`config.mk`:
```
export PLATFORM = ihp-sg13g2
export DESIGN_NAME = pulse_pacer
export DESIGN_NICKNAME = d
export VERILOG_FILES = /design/src/rtl/pulse_pacer.sv
export SDC_FILE = /design/constraint.sdc
export NUM_CORES = 1
export LEC_CHECK = 0
export ABC_AREA = 1
export BUFFER_PORTS_ARGS = -buffer_cell sg13g2_buf_2
export CORE_MARGIN = 22
export CORE_UTILIZATION = 30
export DETAILED_ROUTE_END_ITERATION = 16
export PLACE_DENSITY = 0.49
export SLEW_MARGIN = 20
export SYNTH_ARGS = -nofsm -noshare
export SYNTH_HDL_FRONTEND = slang
export SYNTH_SLANG_ARGS = --single-unit
```
`constraint.sdc`:
```
create_clock -name clk -period 1.8 [get_ports clk]
set_input_delay 0.36 -clock clk [delete_from_list [all_inputs] [get_ports clk]]
set_output_delay 0.36 -clock clk [all_outputs]
set_load 0.05 [all_outputs]
```
`src/rtl/pulse_pacer.sv`:
```
`default_nettype none
// ============================================================================
//  Module   : pulse_pacer
//  Purpose  : Accepts bursty single-cycle event requests, counts them, and
//             replays them as single-cycle pulses spaced exactly GAP cycles
//             apart (rising edge to rising edge). The output is meant to feed
//             a fast-to-slow pulse synchronizer, which needs that minimum
//             spacing to avoid merging pulses.
//  Revision : 1.0 - initial release
// ----------------------------------------------------------------------------
//  Parameters
//    GAP       minimum cycles between pulse_out rising edges (GAP >= 2)
//    CNT_W     width of the pending-event counter
//  Ports
//    clk        in   1      sole clock, rising edge
//    rst        in   1      synchronous active-high reset, dominates inputs
//    pulse_in   in   1      event request, one event per cycle sampled high
//    clr_ovf    in   1      clears the sticky overflow flag
//    pulse_out  out  1      paced single-cycle pulse, driven from a flop
//    pending    out  CNT_W  events accepted but not yet emitted
//    overflow   out  1      sticky, set when an event was dropped
//    busy       out  1      high while a sequence is running or events wait
// ============================================================================
module pulse_pacer #(
  parameter int unsigned GAP   = 6,
  parameter int unsigned CNT_W = 4
) (
  input  logic             clk,
  input  logic             rst,
  input  logic             pulse_in,
  input  logic             clr_ovf,
  output logic             pulse_out,
  output logic [CNT_W-1:0] pending,
  output logic             overflow,
  output logic             busy
);

  // Gap counter must hold GAP-2; one spare bit keeps it safe for GAP == 2.
  localparam int unsigned GAP_W = $clog2(GAP - 1) + 1;
  localparam logic [GAP_W-1:0] GAP_LOAD = GAP_W'(GAP - 2);
  localparam logic [CNT_W-1:0] CNT_MAX  = {CNT_W{1'b1}};
  localparam logic [CNT_W-1:0] CNT_ONE  = CNT_W'(1);
  localparam logic [GAP_W-1:0] GAP_ONE  = GAP_W'(1);

  typedef enum logic [1:0] {
    S_IDLE = 2'd0,
    S_FIRE = 2'd1,
    S_WAIT = 2'd2
  } state_t;

  state_t           state_q,    state_d;
  logic [CNT_W-1:0] pending_q,  pending_d;
  logic [GAP_W-1:0] gap_cnt_q,  gap_cnt_d;
  logic             overflow_q, overflow_d;
  logic             pulse_q,    pulse_d;

  logic             take_event;  // transition into FIRE consumes one event
  logic             ovf_event;   // increment that found the counter full

  // --------------------------------------------------------------------------
  // Next-state logic for the pacing FSM and the gap counter
  // --------------------------------------------------------------------------
  always_comb begin
    state_d    = state_q;
    gap_cnt_d  = gap_cnt_q;
    take_event = 1'b0;

    unique case (state_q)
      S_IDLE: begin
        if (pending_q != '0) begin
          state_d    = S_FIRE;
          take_event = 1'b1;
        end
      end

      S_FIRE: begin
        // The FIRE cycle itself is one cycle of the gap, and the cycle where
        // the counter reads zero is another, hence the load of GAP-2.
        state_d   = S_WAIT;
        gap_cnt_d = GAP_LOAD;
      end

      S_WAIT: begin
        if (gap_cnt_q != '0) begin
          gap_cnt_d = gap_cnt_q - GAP_ONE;
        end else if (pending_q != '0) begin
          state_d    = S_FIRE;
          take_event = 1'b1;
        end else begin
          state_d = S_IDLE;
        end
      end

      default: begin
        state_d   = S_IDLE;
        gap_cnt_d = '0;
      end
    endcase
  end

  // --------------------------------------------------------------------------
  // Pending-event counter: saturating up, never below zero (take_event is
  // only raised when pending is non-zero). A simultaneous increment and
  // decrement cancel and cannot overflow.
  // --------------------------------------------------------------------------
  always_comb begin
    pending_d = pending_q;
    ovf_event = 1'b0;

    if (pulse_in && !take_event) begin
      if (pending_q == CNT_MAX) begin
        ovf_event = 1'b1;
      end else begin
        pending_d = pending_q + CNT_ONE;
      end
    end else if (!pulse_in && take_event) begin
      pending_d = pending_q - CNT_ONE;
    end
  end

  // --------------------------------------------------------------------------
  // Sticky overflow: a new drop wins over a coincident clear.
  // --------------------------------------------------------------------------
  always_comb begin
    overflow_d = ovf_event | (overflow_q & ~clr_ovf);
  end

  // The pulse gets its own flop, decoded from the next state, so the
  // synchronizer downstream sees a clean register output rather than a
  // state decode.
  always_comb begin
    pulse_d = (state_d == S_FIRE);
  end

  // --------------------------------------------------------------------------
  // State registers
  // --------------------------------------------------------------------------
  always_ff @(posedge clk) begin
    if (rst) begin
      state_q    <= S_IDLE;
      pending_q  <= '0;
      gap_cnt_q  <= '0;
      overflow_q <= 1'b0;
      pulse_q    <= 1'b0;
    end else begin
      state_q    <= state_d;
      pending_q  <= pending_d;
      gap_cnt_q  <= gap_cnt_d;
      overflow_q <= overflow_d;
      pulse_q    <= pulse_d;
    end
  end

  // --------------------------------------------------------------------------
  // Outputs
  // --------------------------------------------------------------------------
  assign pulse_out = pulse_q;
  assign pending   = pending_q;
  assign overflow  = overflow_q;
  assign busy      = (state_q != S_IDLE) || (pending_q != '0);

endmodule
`default_nettype wire
```
* After elaboration in Yosys (flattened, before gate mapping)
Index checks and enable logic that the tools add are counted.
** Word-level totals
- Register bits :: 12
- Bits of input ports :: 4
- Output and inout bits :: 7
- Word-level logic and storage cells :: 44
** Cells by class
- $add $sub $neg :: 3
- Eq/ne operators :: 6
- Mux-type cells :: 14
- Bitwise gates (word level) :: 4
- Reduce and logical (&&, ||, !) cells :: 12
** Operator list (number)
- 2-to-1 mux 4 bit :: 4
- case mux 4 bit (3 select lines) :: 1
- nonzero test 4 bit :: 2
- subtractor 4 x 1 -> 4 bit (second input constant) :: 2
- case mux 2 bit (3 select lines) :: 1
- 2-to-1 mux 1 bit :: 5
- adder 4 x 1 -> 4 bit (second input constant) :: 1
- == test 2 x 1 -> 1 bit (second input constant) :: 2
- == test 4 bit (second input constant) :: 1
- 2-to-1 mux 2 bit :: 2
- inequality test 2 bit (second input constant) :: 2
- AND reduction 2 bit :: 2
- nonzero test 2 bit :: 2
- == test 2 bit (second input constant) :: 1
- logical AND 1 bit :: 2
- logical NOT 1 bit :: 2
- logical NOT 2 bit :: 1
- NOT 1 bit :: 2
- case mux 1 bit (2 select lines) :: 1
- AND 1 bit :: 1
- logical OR 1 bit :: 1
- bitwise OR 1 bit :: 1

* Depth between registers and ports, before layout
Gate-level depths: netlist (run 1).
- Depth after elaboration :: 8
- Gate-level depth with buffers :: 11
- Depth with buffers taken out :: 11

* Least setup slack after synthesis (run 1)
Ideal clock, no wire load.
- Path type :: flip-flop to output port
- From :: register pending_q[1], in the netlist pending[1]
- To :: output busy
- Arrival :: 936 ps
- Data required time :: 1440 ps
- Slack :: 504 ps
- Stages on the path, launching flop included :: 4
- Buffers on the path :: 0
- Cell sequence :: dfrbpq_1 inv_1 nand4_1 nand3b_1
** On the way
- Longest elaborated chain between the ends :: 2
** Ends and longest elaborated chain
- start, declared :: line 52 : logic [CNT_W-1:0] pending_q, pending_d;
- start signal, assigned :: line 147 : pending_q <= pending_d;
- nonzero test 4 bit :: line 160 : assign busy = (state_q != S_IDLE) || (pending_q != '0);
- logical OR 1 bit :: line 160
- end, declared :: line 35 : output logic busy
No other way between the ends.

* Worst setup path in the final report (run 1)
- From :: register gap_cnt_q[0]
- To :: register pending_q[2], in the netlist pending[2]
** On the way
- Longest elaborated chain between the ends :: 7
- Elaborated cells on any way between the ends :: 10
- Classes of those cells :: eq/ne: 1; mux: 3; reduce/logical: 6
** Ends and longest elaborated chain
- start, declared :: line 53 : logic [GAP_W-1:0] gap_cnt_q, gap_cnt_d;
- start signal, assigned :: line 148 : gap_cnt_q <= gap_cnt_d;
- nonzero test 4 bit * :: line 84 : if (gap_cnt_q != '0) begin
- 2-to-1 mux 1 bit * :: line 84
- case mux 1 bit (2 select lines) * :: line 68 : unique case (state_q)
- logical NOT 1 bit :: line 110 : if (pulse_in && !take_event) begin
- logical AND 1 bit :: line 110
- inequality test 2 bit (no line) or nonzero test 2 bit (tied branches)
- AND reduction 2 bit (no line)
Mark *: on every way between the ends. The rest lies on a longest branch, timed or not.
A chain may end at the register's enable or synchronous reset.

==> key figures, run 1 <==
Synth
  – Syn_area_per_cell: 14.79 µm²
  – Prevailing post-synth register cell: dfrbpq_1
  – Top-count cell post-synth: dfrbpq_1
  – Synthesized area: 1168 µm²
  – FF+latch count, synth: 11
  – Commonest cells in the synthesized netlist: 11 x dfrbpq_1, 9 x inv_1, 7 x a21oi_1, 7 x nand2_2
  – Area leader, netlist: dfrbpq_1
  – Synth Instances: 79
  – Register area share after synthesis: 46.12%
  – Ys Warns: 1
  – Synth top area share: roughly 46%
  – Post-synth cell types: 21
  – Biggest area contributors in the synthesized netlist: dfrbpq_1 46%, nand2_2 6.5%, xnor2_1 6.2%

Place
  – Detailed-placement wirelength estimate: about 1600 µm
  – # port buffers: 10
  – Final GP Congestion: 0.4875
  – Area after DPL: 1332 µm²

Global route
  – Largest net degree at the start of global routing: 8
  – Total congestion overflow: 0
  – First-pass GRT wire length: ~3000 µm
  – Initial antenna violation count: 0
  – Vias in the first global route: 532
  – Total GRT Usage: 2.481%

Finish
  – Share of cells above drive strength 1: 26.21%
  – Final instance area: 1364 µm²
  – Antenna Cells: 0
  – Layout area overhead: 16.77%
  – Fillers: roughly 260
  – Layout Utilization: between 30% and 40%
  – Nets: 108

Floorplanning
  – N_taps: 0
  – Starting Density: 31.20%
  – # rows: 16
  – Die extent in x: about 110 µm
  – Die ar.: roughly 11000 µm²
  – Num ports: 11
  – Core footprint: 3745 µm²
  – Die span in y: 106.4 µm

Job
  – Max Cap Viol: 0

Hold path
  – Hold Crit Start: gap_cnt_q[3]
  – HP Class: flop to flop
  – WHS Path Cells: 2
  – Hold endpoint: gap_cnt_q[3]

Critical path
  – Critical setup path kind: flop to flop
  – Crit path max fanout: 6
  – Reg-to-reg startpoint: gap_cnt_q[0]
  – Setup crit start kind: flop
  – R2R Setup Slk: between 0.4 and 0.5 ns
  – CP endpoint kind: flop
  – CP Data Required Time: 1.84 ns
  – Critical path data arrival time: 1.43 ns
  – Worst r2r path cells: 9
  – Max incr delay on CP: roughly 0.26 ns
  – R2R Path End: pending[2]
  – Cell count along the critical path: 9
  – Cells along the critical path: nor2_2 -> nand3_1 -> nand2_2 -> nand3_1 -> xnor2_1 -> nand2_2 -> inv_4 -> o21ai_1 -> a21oi_1
  – CP max-delay cell: xnor2_1
  – Buffers & Inverters on Critical Path: 1
  – CP top delay family: simple AND/OR/NAND/NOR gates

Outcome
  – Run status: completed

Clock tree
  – H-tree depth: 1
  – Cells resized by post-CTS repair: 0
  – CTS tree: done
  – Clk sinks: 11
  – CTS root buf: buf_2
  – Hold Buf Count CTS: 0
  – Latest clock arrival within the worst-skew pair: 0.16 ns
  – CTS buffer count: 3
  – Reg clk slew, reported paths: roughly 0.06 ns
  – Clock buffer depth: 2
  – Post-CTS Setup Inserts: 0

Pwr
  – Tot Pwr: 0.001049 W
  – LEAKAGE: around 150 nW
  – Worst VDD drop: 4900 µV
  – P per Cell Area: 768.7 nW/µm²

Route
  – DR vias/cell: 5.039
  – Drt drc: 0
  – Vias: 519
  – WL per Instance: roughly 18 µm
  – Antenna-violating nets left: 0
  – Routed Wire Length: 1848 µm
  – First-pass detailed-route iteration total: 4
  – Drt initial violations: 20

Timing
  – Worst Skew: ~0.00056 ns
  – Total negative setup slack: 0 ns
  – Final hold slack: about 0.29 ns
  – Slew Viols, Final: 0
  – Hold Vio Cnt, Final: 0
  – Max-fanout violation count: 0
  – Period utilization: 77.19%
  – Final setup viols: 0
  – Worst Tran Pin Value: approximately 0.27 ns
  – Tmin final: 1.389 ns
  – Slew headroom: 89.42%
  – Fmax: 719.7 MHz
  – RSZ-0062 raised after global routing: false
[layout by cell type, fill, tap and decap left out]
cell and count:
a21oi_1 7, a21oi_2 2, buf_2 13, dfrbpq_1 11, inv_1 10, inv_2 2, inv_4 1, inv_8 1
nand2_1 6, nand2_2 7, nand2b_1 1, nand3_1 6, nand3b_1 1, nand4_1 1, nor2_1 5, nor2_2 1
nor2b_1 2, nor3_1 3, nor4_1 1, o21ai_1 6, tiehi 11, xnor2_1 5
[metrics by stage]
step,cells,worst slack [ns]
final,103,0.4106
after floorplan,89,0.5040
after global routing,103,0.2517
after CTS,103,0.4015
after global placement,99,0.4469
after detailed placement,99,0.4266
[registers in the layout, summed over array words and instances (netlist names)]
register / count
gap_cnt_q: 4
pending: 4
overflow: 1
pulse_out: 1
state_q: 1
[worst max path at each step]
stage	from	endpoint	slack, ns
3_5_place_dp	gap_cnt_q[0]	pending[2]	0.43
3_3_place_gp	gap_cnt_q[1]	pending[1]	0.45
6_report	gap_cnt_q[0]	pending[2]	0.41
4_1_cts	gap_cnt_q[0]	pending[2]	0.40
5_1_grt	gap_cnt_q[1]	pending[1]	0.25
2_1_floorplan	pending[1]	busy	0.50
[kinds of logic (layout without fill, tap and decap cells)]
| kind of cell | after synthesis | count (layout) | synth area share (%) |
|---|---|---|---|
| AO/OA/AOI/OAI | 15 | 15 | 12.58 |
| XOR/XNOR | 5 | 5 | 6.211 |
| buffers and inverters | 13 | 27 | 7.919 |
| flip-flops | 11 | 11 | 46.12 |
| other | 1 | 11 | 0.6211 |
| AND/OR/NAND/NOR | 34 | 34 | 26.55 |
[report_power, final]
group          internal (W)  switching [W]
Sequential         0.000424      0.0000501
Combinational      0.000167       0.000325
Clock             0.0000349      0.0000481
Total              0.000626       0.000423
[layer usage]
metal | GRT usage, % | wire (µm) | vias up
Metal2 | 6.172 | 1040 | 213
Metal3 | 4.031 | 790 | 6
Metal4 | 0 | 17 | 0
Metal5 | 0 | 0 | -
Metal1 | - | - | 300
[worst min-delay path, stage by stage (launching register included)]
cell and delay [ns]:
dfrbpq_1 0.18, inv_1 0.04, nor3_1 0.04
[layout make-up]
type / count / area [µm²] / share of cell area (%)
clock buffer: 3 / 27.22 / 1.995
sequential: 11 / 538.9 / 39.49
tie: 11 / 79.83 / 5.851
clock inverter: 1 / 5.443 / 0.3989
inverter: 13 / 92.53 / 6.782
timing repair buffer: 10 / 90.72 / 6.649
multi-input combinational: 54 / 529.8 / 38.83
Power figures use the tool's default switching activity.
==> inputs of run 2 (changes only) <==
==> constraint.sdc (replaced) <==
create_clock -name clk -period 1.4 [get_ports clk]
set_input_delay 0.28 -clock clk [delete_from_list [all_inputs] [get_ports clk]]
set_output_delay 0.28 -clock clk [all_outputs]
set_load 0.05 [all_outputs]
==> key figures, run 2 (synthesis gave the netlist of run 1 again) <==
Place
  – DP Cell Count: 103 (was 99)
  – Final GP Congestion: 0.4819 (was 0.4875)
  – Detailed-placement wirelength estimate: 1549 µm (was 1554 µm)
  – # port buffers: 10 (unchanged)

Global route
  – Initial antenna violation count: 0 (unchanged)
  – GR Util Metal3: 4.163% (was 4.031%)
  – Metal4 Usage GRT: 0% (unchanged)
  – Largest net degree at the start of global routing: 8 (unchanged)
  – Busiest layer in global routing: Metal2 (unchanged)
  – GRT Metal2 Usage: 6.750% (was 6.172%)
  – First-pass GRT wire length: 3060 µm (was 2959 µm)
  – Total GRT Usage: 2.642% (was 2.481%)
  – Vias in the first global route: 554 (was 532)
  – Total congestion overflow: 0 (unchanged)

Timing
  – Final setup viols: 0 (unchanged)
  – Hold Vio Cnt, Final: 0 (unchanged)
  – Slew headroom: 94.01% (was 89.42%)
  – Slew Viols, Final: 0 (unchanged)
  – Period utilization: 90.34% (was 77.19%)
  – Tmin final: 1.265 ns (was 1.389 ns)
  – Fmax: 790.7 MHz (was 719.7 MHz)
  – Total negative setup slack: 0 ns (unchanged)
  – RSZ-0062 raised after global routing: false (unchanged)
  – Worst Skew: 0.004656 ns (was 0.0005607 ns)
  – Worst Tran Pin Value: 0.1502 ns (was 0.2653 ns)
  – Max-fanout violation count: 0 (unchanged)

Critical path
  – CP endpoint kind: flop (unchanged)
  – Crit path max fanout: 5 (was 6)
  – CP Data Required Time: 1.44 ns (was 1.84 ns)
  – Critical setup path kind: flop to flop (unchanged)
  – Setup crit start kind: flop (unchanged)
  – Critical path data arrival time: 1.31 ns (was 1.43 ns)

Route
  – Antenna-violating nets left: 0 (unchanged)
  – Routed Wire Length: 1894 µm (was 1848 µm)
  – Drt initial violations: 17 (was 20)
  – WL per Instance: 17.54 µm (was 17.94 µm)
  – Drt drc: 0 (unchanged)
  – Metal4 WL post-DR: 19 µm (was 17 µm)
  – First-pass detailed-route iteration total: 4 (unchanged)
  – DR vias/cell: 5.009 (was 5.039)
  – Metal2 wire length: 1057 µm (was 1040 µm)
  – Vias: 541 (was 519)
  – WL Metal3: 816 µm (was 790 µm)

Clock tree
  – H-tree depth: 1 (unchanged)
  – Hold Buf Count CTS: 0 (unchanged)
  – CTS tree: done (unchanged)
  – Latest clock arrival within the worst-skew pair: 0.17 ns (was 0.16 ns)
  – Clk sinks: 11 (unchanged)
  – Cells resized by post-CTS repair: 0 (unchanged)
  – Post-CTS Setup Inserts: 0 (unchanged)
  – CTS root buf: buf_2 (unchanged)
  – Clock buffer depth: 2 (unchanged)
  – CTS buffer count: 3 (unchanged)
  – Reg clk slew, reported paths: 0.06 ns (about the same)

Finish
  – Most common cell after layout, fill and taps aside: buf_2 (unchanged)
  – Share of cells above drive strength 1: 25.00% (was 26.21%)
  – Fillers: 262 (was 258)
  – Nets: 113 (was 108)
  – Finished Layout Cells: 108 (was 103)
  – Layout area overhead: 19.88% (was 16.77%)
  – Most frequent cells in the layout: 13 x buf_2, 11 x dfrbpq_1, 11 x tiehi (unchanged)
  – Antenna Cells: 0 (unchanged)

Floorplanning
  – Core footprint: 3745 µm² (unchanged)
  – Die extent in x: 106.4 µm (unchanged)
  – N_taps: 0 (unchanged)
  – Die span in y: 106.4 µm (unchanged)
  – # rows: 16 (unchanged)
  – Die ar.: 11320 µm² (unchanged)
  – Num ports: 11 (unchanged)
  – Starting Density: 31.20% (unchanged)

Pwr
  – LEAKAGE: 147.6 nW (was 151.0 nW)
  – Worst VDD drop: 5715 µV (was 4900 µV)
  – P per Cell Area: 988.8 nW/µm² (was 768.7 nW/µm²)

Outcome
  – Run status: completed (unchanged)

Job
  – Max Cap Viol: 0 (unchanged)

Hold path
  – HP Class: input pin to flop (was flop to flop)
==> run 2: changes by cell type in the layout (fill, tap and decap cells not counted) <==
cell	delta
buf_1	+5
==> run 2: path summary, 6_finish.rpt <==
| check | start | end | slack, ns | depth (start not counted) |
|---|---|---|---|---|
| setup / recovery | gap_cnt_q[2] | pending[3] | 0.14 | 11 |
| hold / removal | rst | overflow | 0.24 | 2 |
| setup reg to reg | gap_cnt_q[2] | pending[3] | 0.14 | 11 |
| hold reg to reg | gap_cnt_q[3] | gap_cnt_q[3] | 0.30 | 2 |
==> run 2: per-stage QoR <==
stage	power [W]	setup WS [ns]	util (%)	hold WS, ns	instance area [µm²]
after detailed placement	0.001280	0.1453	36.34	0.2788	1361
final	0.001385	0.1352	37.40	0.2398	1401
after floorplan	0.001110	0.1324	-	0.2594	1241
after CTS	0.001388	0.1145	37.21	0.2328	1393
after global routing	0.001473	0.03252	37.40	0.2290	1401
after global placement	0.001277	0.1267	36.34	0.2772	1361
==> run 2: layout make-up <==
cell class                 count  area (µm²)  area share (%)
clock buffer                   3       27.22           1.943
clock inverter                 1       5.443          0.3886
inverter                      13       92.53           6.606
multi-input combinational     54       529.8           37.82
sequential                    11       538.9           38.47
tie                           11       79.83           5.699
timing repair buffer          15       127.0           9.067
==> run 2: critical path: stages (launching register included) <==
cell	delay (ns)
dfrbpq_1	0.28
inv_8	0.04
nand3_1	0.07
nand2_2	0.07
nand3_1	0.05
buf_1	0.14
nand3_1	0.15
a21oi_2	0.12
nand2_2	0.07
nand3_1	0.05
nand2_1	0.06
a21oi_1	0.06
==> run 2: power by group <==
| group | internal (W) | switching (W) |
|---|---|---|
| registers | 0.000544 | 0.0000487 |
| clock network | 0.0000450 | 0.0000661 |
| logic | 0.000239 | 0.000442 |
| total | 0.000828 | 0.000557 |
==> run 2: layer usage <==
metal | part of all wire (%) | vias to the layer above
Metal1 | - | 313
Metal2 | 56 | 224
Metal3 | 43 | 4
Metal4 | 1.0 | 0
Metal5 | 0 | -
